==> config.mk <==
export PLATFORM = asap7
export DESIGN_NAME = micro_sequencer
export DESIGN_NICKNAME = d
export VERILOG_FILES = /design/src/rtl/micro_sequencer.sv
export SDC_FILE = /design/constraint.sdc
export NUM_CORES = 2
export LEC_CHECK = 0
export BUFFER_PORTS_ARGS = -buffer_cell BUFx2_ASAP7_75t_R
export CORE_UTILIZATION = 37
export CORNER = TC
export DETAILED_ROUTE_END_ITERATION = 10
export PLACE_DENSITY = 0.54
export SLEW_MARGIN = 20
export SYNTH_ARGS = -nofsm -noshare
export SYNTH_HDL_FRONTEND = slang
export SYNTH_SLANG_ARGS = --single-unit
==> constraint.sdc <==
# times in ps, capacitances in fF
create_clock -name clk -period 6390 [get_ports clk]
set_input_delay 319.5 -clock clk [delete_from_list [all_inputs] [get_ports clk]]
set_output_delay 319.5 -clock clk [all_outputs]
set_load 1 [all_outputs]
==> src/rtl/micro_sequencer.sv <==
// Micro-program sequencer: owns the micro-address register, computes the next
// address from the sequencing field, and dispatches opcodes through a writable entry table.
module micro_sequencer #(
    parameter int                 OP_W        = 6,
    parameter int                 UADDR_W     = 16,
    parameter logic [UADDR_W-1:0] ENTRY_BASE  = 16'h0400,
    parameter int                 ENTRY_SHIFT = 4,
    parameter logic [OP_W-1:0]    HALT_OP     = 6'b111110,
    parameter logic [UADDR_W-1:0] FETCH_ADDR  = 16'h0000,
    parameter logic [UADDR_W-1:0] TRAP_ADDR   = 16'hFFF0
) (
    input  logic               clk,
    input  logic               rst,
    input  logic [1:0]         next_sel,
    input  logic [UADDR_W-1:0] jump_addr,
    input  logic               cond,
    input  logic [OP_W-1:0]    opcode,
    input  logic               op_valid,
    output logic               op_ready,
    input  logic               resume,
    input  logic               tbl_we,
    input  logic [OP_W-1:0]    tbl_waddr,
    input  logic [UADDR_W-1:0] tbl_wdata,
    input  logic               tbl_wvalid,
    output logic [UADDR_W-1:0] uaddr,
    output logic               halted,
    output logic               illegal_op
);

    localparam int DEPTH = 1 << OP_W;

    localparam logic [1:0] SEL_INC   = 2'b00;
    localparam logic [1:0] SEL_JUMP  = 2'b01;
    localparam logic [1:0] SEL_DISP  = 2'b10;
    localparam logic [1:0] SEL_FETCH = 2'b11;

    localparam logic [1:0] ST_RUN  = 2'b00;
    localparam logic [1:0] ST_WAIT = 2'b01;
    localparam logic [1:0] ST_HALT = 2'b10;

    logic [1:0]         r_state;
    logic [UADDR_W-1:0] r_uaddr;
    logic               r_halted;
    logic               r_illegal;
    logic [UADDR_W-1:0] r_tbl [0:DEPTH-1];
    logic [DEPTH-1:0]   r_tbl_v;

    logic [1:0]         w_state_nxt;
    logic [UADDR_W-1:0] w_uaddr_nxt;
    logic               w_halted_nxt;
    logic               w_illegal_nxt;
    logic               w_op_ready;
    logic               w_xfer;
    logic [UADDR_W-1:0] w_uaddr_inc;
    logic [UADDR_W-1:0] w_entry;
    logic               w_entry_v;

    function automatic logic [UADDR_W-1:0] f_reset_entry(input int unsigned idx);
        f_reset_entry = ENTRY_BASE | UADDR_W'(idx << ENTRY_SHIFT);
    endfunction

    assign w_uaddr_inc = r_uaddr + {{(UADDR_W-1){1'b0}}, 1'b1};
    // Table read is taken from the registered array, so a same-cycle write is not yet visible
    assign w_entry     = r_tbl[opcode];
    assign w_entry_v   = r_tbl_v[opcode];
    assign w_xfer      = op_valid & w_op_ready;

    // Opcode acceptance depends only on the current state and sequencing field
    always_comb begin
        w_op_ready = 1'b0;
        case (r_state)
            ST_RUN:  w_op_ready = (next_sel == SEL_DISP);
            ST_WAIT: w_op_ready = 1'b1;
            ST_HALT: w_op_ready = 1'b0;
            default: w_op_ready = 1'b0;
        endcase
    end

    // Next-address, next-state and status computation
    always_comb begin
        w_state_nxt   = r_state;
        w_uaddr_nxt   = r_uaddr;
        w_halted_nxt  = r_halted;
        w_illegal_nxt = 1'b0;
        if (w_xfer) begin
            if (opcode == HALT_OP) begin
                w_state_nxt  = ST_HALT;
                w_uaddr_nxt  = FETCH_ADDR;
                w_halted_nxt = 1'b1;
            end else if (!w_entry_v) begin
                w_state_nxt   = ST_RUN;
                w_uaddr_nxt   = TRAP_ADDR;
                w_illegal_nxt = 1'b1;
            end else begin
                w_state_nxt = ST_RUN;
                w_uaddr_nxt = w_entry;
            end
        end else begin
            case (r_state)
                ST_RUN: begin
                    case (next_sel)
                        SEL_INC:   w_uaddr_nxt = w_uaddr_inc;
                        SEL_JUMP:  w_uaddr_nxt = cond ? jump_addr : w_uaddr_inc;
                        SEL_DISP:  w_state_nxt = ST_WAIT;
                        SEL_FETCH: w_uaddr_nxt = FETCH_ADDR;
                        default:   w_uaddr_nxt = r_uaddr;
                    endcase
                end
                ST_WAIT: w_state_nxt = ST_WAIT;
                ST_HALT: begin
                    if (resume) begin
                        w_state_nxt  = ST_RUN;
                        w_uaddr_nxt  = FETCH_ADDR;
                        w_halted_nxt = 1'b0;
                    end else begin
                        w_state_nxt = ST_HALT;
                    end
                end
                default: begin
                    w_state_nxt  = ST_RUN;
                    w_uaddr_nxt  = FETCH_ADDR;
                    w_halted_nxt = 1'b0;
                end
            endcase
        end
    end

    // Sequencer state and registered outputs
    always_ff @(posedge clk or posedge rst) begin
        if (rst) begin
            r_state   <= ST_RUN;
            r_uaddr   <= FETCH_ADDR;
            r_halted  <= 1'b0;
            r_illegal <= 1'b0;
        end else begin
            r_state   <= w_state_nxt;
            r_uaddr   <= w_uaddr_nxt;
            r_halted  <= w_halted_nxt;
            r_illegal <= w_illegal_nxt;
        end
    end

    // Dispatch table; reset restores the computed default map with every entry valid
    always_ff @(posedge clk or posedge rst) begin
        if (rst) begin
            for (int i = 0; i < DEPTH; i++) begin
                r_tbl[i] <= f_reset_entry(i);
            end
            r_tbl_v <= {DEPTH{1'b1}};
        end else if (tbl_we) begin
            r_tbl[tbl_waddr]   <= tbl_wdata;
            r_tbl_v[tbl_waddr] <= tbl_wvalid;
        end
    end

    assign op_ready   = w_op_ready;
    assign uaddr      = r_uaddr;
    assign halted     = r_halted;
    assign illegal_op = r_illegal;

endmodule

Word-level counts from Yosys, hierarchy flattened
Cells that the tools add are included.
{ "word_totals": {"out_inout_bits": 19, "regBits": 1108} }
{ "classes": {"n_mux": 31, "n_lt_le_gt_ge": 6, "bitwise": 3, "n_eq_ne": 12, "n_reduce_logical": 7, "add_sub_neg": 1} }
{ "op_table": {"columns": ["operator", "n"], "rows": [
  ["bitwise mux 1024 bit", 1],
  ["two-way mux 16 bit", 8],
  ["binary-select mux 16 bit (select 6 bit)", 1],
  ["demux 16 bit (select 6 bit)", 1],
  ["one-hot mux 16 bit (3 select lines)", 2],
  ["bitwise mux 64 bit", 1],
  ["adder 16 x 1 -> 16 bit, second input constant", 1],
  [">= comparator 7 bit, second input constant", 2],
  ["< comparator 6 x 7 -> 1 bit, second input constant", 2],
  ["NOT 6 -> 7 bit", 2],
  ["two-way mux 1 bit", 8],
  ["two-way mux 2 bit", 4],
  ["< comparator 7 x 1 -> 1 bit, second input constant", 1],
  ["binary-select mux 1 bit (select 6 bit)", 1],
  ["demux 1 bit (select 6 bit)", 1],
  ["equality test 2 bit, second input constant", 3],
  ["equality test 6 bit, second input constant", 1],
  [">= comparator 6 x 1 -> 1 bit, second input constant", 1],
  ["inequality test 3 bit, second input constant", 2],
  ["one-hot mux 2 bit (3 select lines)", 1],
  ["AND reduction 3 bit", 2],
  ["inequality test 5 x 2 -> 1 bit, second input constant", 1],
  ["equality test 2 x 1 -> 1 bit, second input constant", 2],
  ["zero test 2 bit", 2],
  ["6 further kinds", 9]
]} }

Logic depth before layout (Yosys ltp)
{ "logic_depth": {"ltp_word": 7, "mapped_depth": 10, "depth_no_buf": 8} }

Least setup slack after synthesis
OpenSTA, ideal clock, no wires.
{ "synth_path": {"kind": "in2out", "startpoint": "input port next_sel[0]", "endpoint": "output port op_ready", "arrival_ps": 397.4, "cell_stages": 4, "slack_ps": 5673.1, "cell_sequence": "INVx1 AO21x1 NAND2x1 INVx1"} }
{ "synth_via": {"elab_chain_cells": 2} }
{ "synth_rtl": {"columns": ["element", "line", "rtl"], "rows": [
  ["start, declared", "14", "input logic [1:0] next_sel,"],
  ["equality test 2 bit", "72", "ST_RUN: w_op_ready = (next_sel == SEL_DISP);"],
  ["one-hot mux 1 bit (2 select lines)", "71", "case (r_state)"],
  ["end, declared", "19", "output logic op_ready,"]
]} }
Every way passes these cells.

Final worst setup path
{ "layout_path": {"startpoint": "input port opcode[0]", "endpoint": "register r_uaddr[9], in the netlist uaddr[9]"} }
{ "layout_via": {"elab_chain_cells": 7, "elab_cells_between_ends": 10, "cone_classes": "eq/ne: 1; mux: 8; bitwise: 1"} }
{ "layout_rtl": {"columns": ["element", "line", "rtl"], "rows": [
  ["start, declared", "17", "input logic [OP_W-1:0] opcode,"],
  ["NOT 6 -> 7 bit (not written as such)", "64", "assign w_entry = r_tbl[opcode];"],
  ["binary-select mux 16 bit (select 6 bit)", "64", null],
  ["two-way mux 16 bit (not written as such) (2 in a row)", "64", null],
  ["two-way mux 16 bit", "90", "end else if (!w_entry_v) begin"],
  ["two-way mux 16 bit (*)", "86", "if (opcode == HALT_OP) begin"],
  ["two-way mux 16 bit (*)", "85", "if (w_xfer) begin"],
  ["end signal, assigned", "137", "r_uaddr <= w_uaddr_nxt;"],
  ["end, declared", "42", "logic [UADDR_W-1:0] r_uaddr;"]
]} }
Mark *: on every way between the ends. The rest lies on a longest branch, timed or not. The select of a mux whose other input is x is not followed.
A chain may end at the register's enable or synchronous reset.

==> impl_metrics.json <==
{
  "cp_data_arrival_time_ps": 1020,
  "htree_num_levels": 3,
  "r2r_end": "uaddr[15]$_DFFE_PP0P_",
  "synth_seq_area_share_pct": 49.4,
  "multi_input_area_sq_um": 366,
  "yosys.area.top_type": "DFFASRHQNx1",
  "worst-slew-pin-transition_ps": 250,
  "synth_cell_types": 31,
  "crit_start": "opcode[0]",
  "area_growth_syn_to_layout_pct": 9.14,
  "fin_skew_ps": 12.7,
  "dp_slack_ps": 5413,
  "p_leak_uw": 0.688,
  "wl_per_cell_um": 3.23,
  "fin_util_pct": 40.5,
  "hold_path.class": "register to register",
  "path_class": "input pin to register",
  "vdd_drop_max_uv": 437,
  "fmax_mhz": 1050,
  "viasPerCell": 8.36,
  "setup_viol": 0,
  "io_pins": 72,
  "first_pass_iters": 4,
  "clock-sinks": 1108,
  "wl_m2_mm": 9.31,
  "fin_crit_sh_pct": 14.8,
  "relSlewSlack_pct": 21.8,
  "cts_tree": "built",
  "fin_nets": 6786,
  "rows": 177,
  "final_area_sq_um": 928,
  "synth_area_sq_um": 850,
  "grt_overflow": 0,
  "fin_tns_setup_ps": 0,
  "critPathMaxFanout": 91,
  "start_util_pct": 37.1,
  "coreArea_sq_mm": 0.00229,
  "rsz0062_at_grt": "false",
  "outcome": "finished, final reports clean",
  "powerDensity_mw_per_mm2": 609,
  "grt_pass1_wl_mm": 33.4,
  "required_ps": 6462,
  "synth_area_leaders": "DFFASRHQNx1 (49%), NAND2x1 (15%), OA21x2 (13%)",
  "drt_iter0_drc": 1484,
  "clockRootBuffer": "BUFx16f",
  "wl_m4_mm": 2.36,
  "numCtsBuffers": 66,
  "place_area_sq_um": 888,
  "cts_resized": 0,
  "drc": 0,
  "grt_pass1_vias": 50800,
  "fill_cells": 11200,
  "timing.rr.start": "uaddr[3]$_DFFE_PP0P_",
  "hold_start": "r_tbl_v[13]$_DFFE_PP1P_",
  "cts_hold_buf": 0,
  "path_clk_slew_ps": 15,
  "die_w_um": 49.9,
  "m3WireLength_mm": 11.3,
  "synth_top_area_share_pct": 49.4,
  "antenna_left": 0,
  "timing.final.ws_setup_ps": 5442,
  "maxCapViolations": 0,
  "io_buffer_count": 71,
  "post-route-min-period_ps": 948,
  "cp-end-kind": "register",
  "syn-mean-instance-area_sq_um": 0.144,
  "rr_worst_depth": 8,
  "clock_path_buffers": 3,
  "vias": 60400,
  "seqCellArea_sq_um": 420,
  "cp-endpoint": "uaddr[9]$_DFFE_PP0P_",
  "startpoint_type": "input pin",
  "dp_hpwl_mm": 13.8,
  "yosys_register_bits": 1108,
  "ys.warnings.count": 1,
  "r2r_slack_ps": 5960,
  "post-cts-setup-buffer-count": 0,
  "grt_max_degree": 151,
  "synth_cells": 5924,
  "wl_mm": 23.3,
  "antenna_cells": 0,
  "report.final.slew_viol_count": 0,
  "post_route_cells_drive_above_1_share_pct": 29.9,
  "gp_congestion": 0.576,
  "grtUsageTotal_pct": 10.9,
  "die_h_um": 49.9,
  "dieArea_sq_mm": 0.00249,
  "hold_violations": 0,
  "insertion_delay_ps": 100
}
-- cell usage after synthesis (all sizes together) --
cell       count
AND2          81
AND3          15
AND4          10
AND5           2
AO21         310
AO22          48
AO221         30
AO32          11
AO33          18
AOI21          5
BUF          577
DFFASRHQN   1108
INV          502
NAND2       1419
NAND3          1
NOR2          20
NOR3           1
OA21        1100
OA211        467
OA22          11
OA31           1
OAI21          6
OR2           11
OR3           19
OR4          101
OR5           45
TIEHI          1
XNOR2          3
XOR2           1
-- cell usage in the layout (no fill, tap or decap), types with 2 or more instances in the layout --
| master | count |
|---|---|
| OA22x2 | 11 |
| OAI21x1 | 6 |
| DFFASRHQNx1 | 1108 |
| AND3x1 | 15 |
| OR3x1 | 19 |
| BUFx16f | 11 |
| TIEHIx1 | 1108 |
| INVx2 | 2 |
| BUFx8 | 19 |
| AND4x1 | 10 |
| INVx1 | 498 |
| OA211x2 | 467 |
| AND5x1 | 2 |
| AO22x1 | 48 |
| INVx4 | 5 |
| OR2x2 | 11 |
| XNOR2x2 | 2 |
| NAND2x1 | 1419 |
| OR4x1 | 101 |
| AND2x2 | 81 |
| BUFx10 | 12 |
| BUFx3 | 104 |
| AO221x1 | 30 |
| NOR2x1 | 20 |
| BUFx24 | 67 |
| BUFx6f | 25 |
| INVx3 | 6 |
| OA21x2 | 1100 |
| AOI21x1 | 5 |
| AO32x1 | 11 |
| AO21x1 | 310 |
| OR5x1 | 45 |
| AO33x2 | 18 |
| BUFx2 | 78 |
| INVx6 | 2 |
-- worst min path at each step --
| stage | to | cells after the start | slack, ps |
|---|---|---|---|
| floorplan | r_tbl_v[5]$_DFFE_PP1P_ | 1 | 58 |
| global placement | r_tbl_v[13]$_DFFE_PP1P_ | 1 | 61 |
| detailed placement | r_tbl_v[5]$_DFFE_PP1P_ | 1 | 61 |
| CTS | r_tbl_v[13]$_DFFE_PP1P_ | 1 | 61 |
| global route | r_tbl_v[13]$_DFFE_PP1P_ | 1 | 63 |
| finish | r_tbl_v[13]$_DFFE_PP1P_ | 1 | 60 |
-- metrics by stage --
step                instances  power (uW)  hold WS [ps]
CTS                      7213         565          60.6
global route             7226         580          63.0
finish                   7226         565          60.2
detailed placement       7095         367          60.7
global placement         7090         366          60.7
floorplan                7031         366          58.4
-- routing by layer --
| layer | part of all wire (%) | GRT usage (%) |
|---|---|---|
| M6 | 0.017 | 0 |
| M2 | 40 | 27.7 |
| M5 | 1.3 | 1.36 |
| M3 | 49 | 21.9 |
| M7 | 0 | 0 |
| M4 | 10 | 2.45 |
-- where the power goes --
part	switching (uW)	internal, uW
logic	55.5	64.1
clock network	76.6	124
registers	20.8	224
total	153	411
-- final cells by class --
cell class / instances / share of cell area, %
Sequential cell: 1108 / 45.3
Multi-Input combinational cell: 3736 / 39.5
Tie cell: 1108 / 5.22
Clock buffer: 106 / 3.82
Inverter: 502 / 2.38
Timing Repair Buffer: 211 / 2.35
Tap cell: 443 / 1.39
Clock inverter: 12 / 0.118
-- worst max-delay path, cell delays in order --
cell and delay (ps):
BUFx8 38, INVx3 103, AND2x2 84, BUFx6f 39, AO33x2 92, OR5x1 49, AND5x1 39, NOR3x1 53
OR5x1 35, OA21x2 22
-- cells by family (layout without fill, tap and decap cells) --
logic type,count (synthesis),count (layout),share of synthesized area (%)
buffers and inverters,1079,831,7.53
DFF,1108,1108,49.4
xor gates and xnor gates,4,4,0.0772
AOI/OAI and AO/OA,2007,2007,24.9
other,1,1108,0.00514
and+or+nand+nor,1725,1725,18.1
-- sequential cells by signal, indices dropped and copies added (netlist names) --
| signal | flops |
|---|---|
| r_tbl | 1024 |
| r_state | 2 |
| halted | 1 |
| r_tbl_v | 64 |
| illegal_op | 1 |
| uaddr | 16 |
Power figures use the tool's default switching activity.
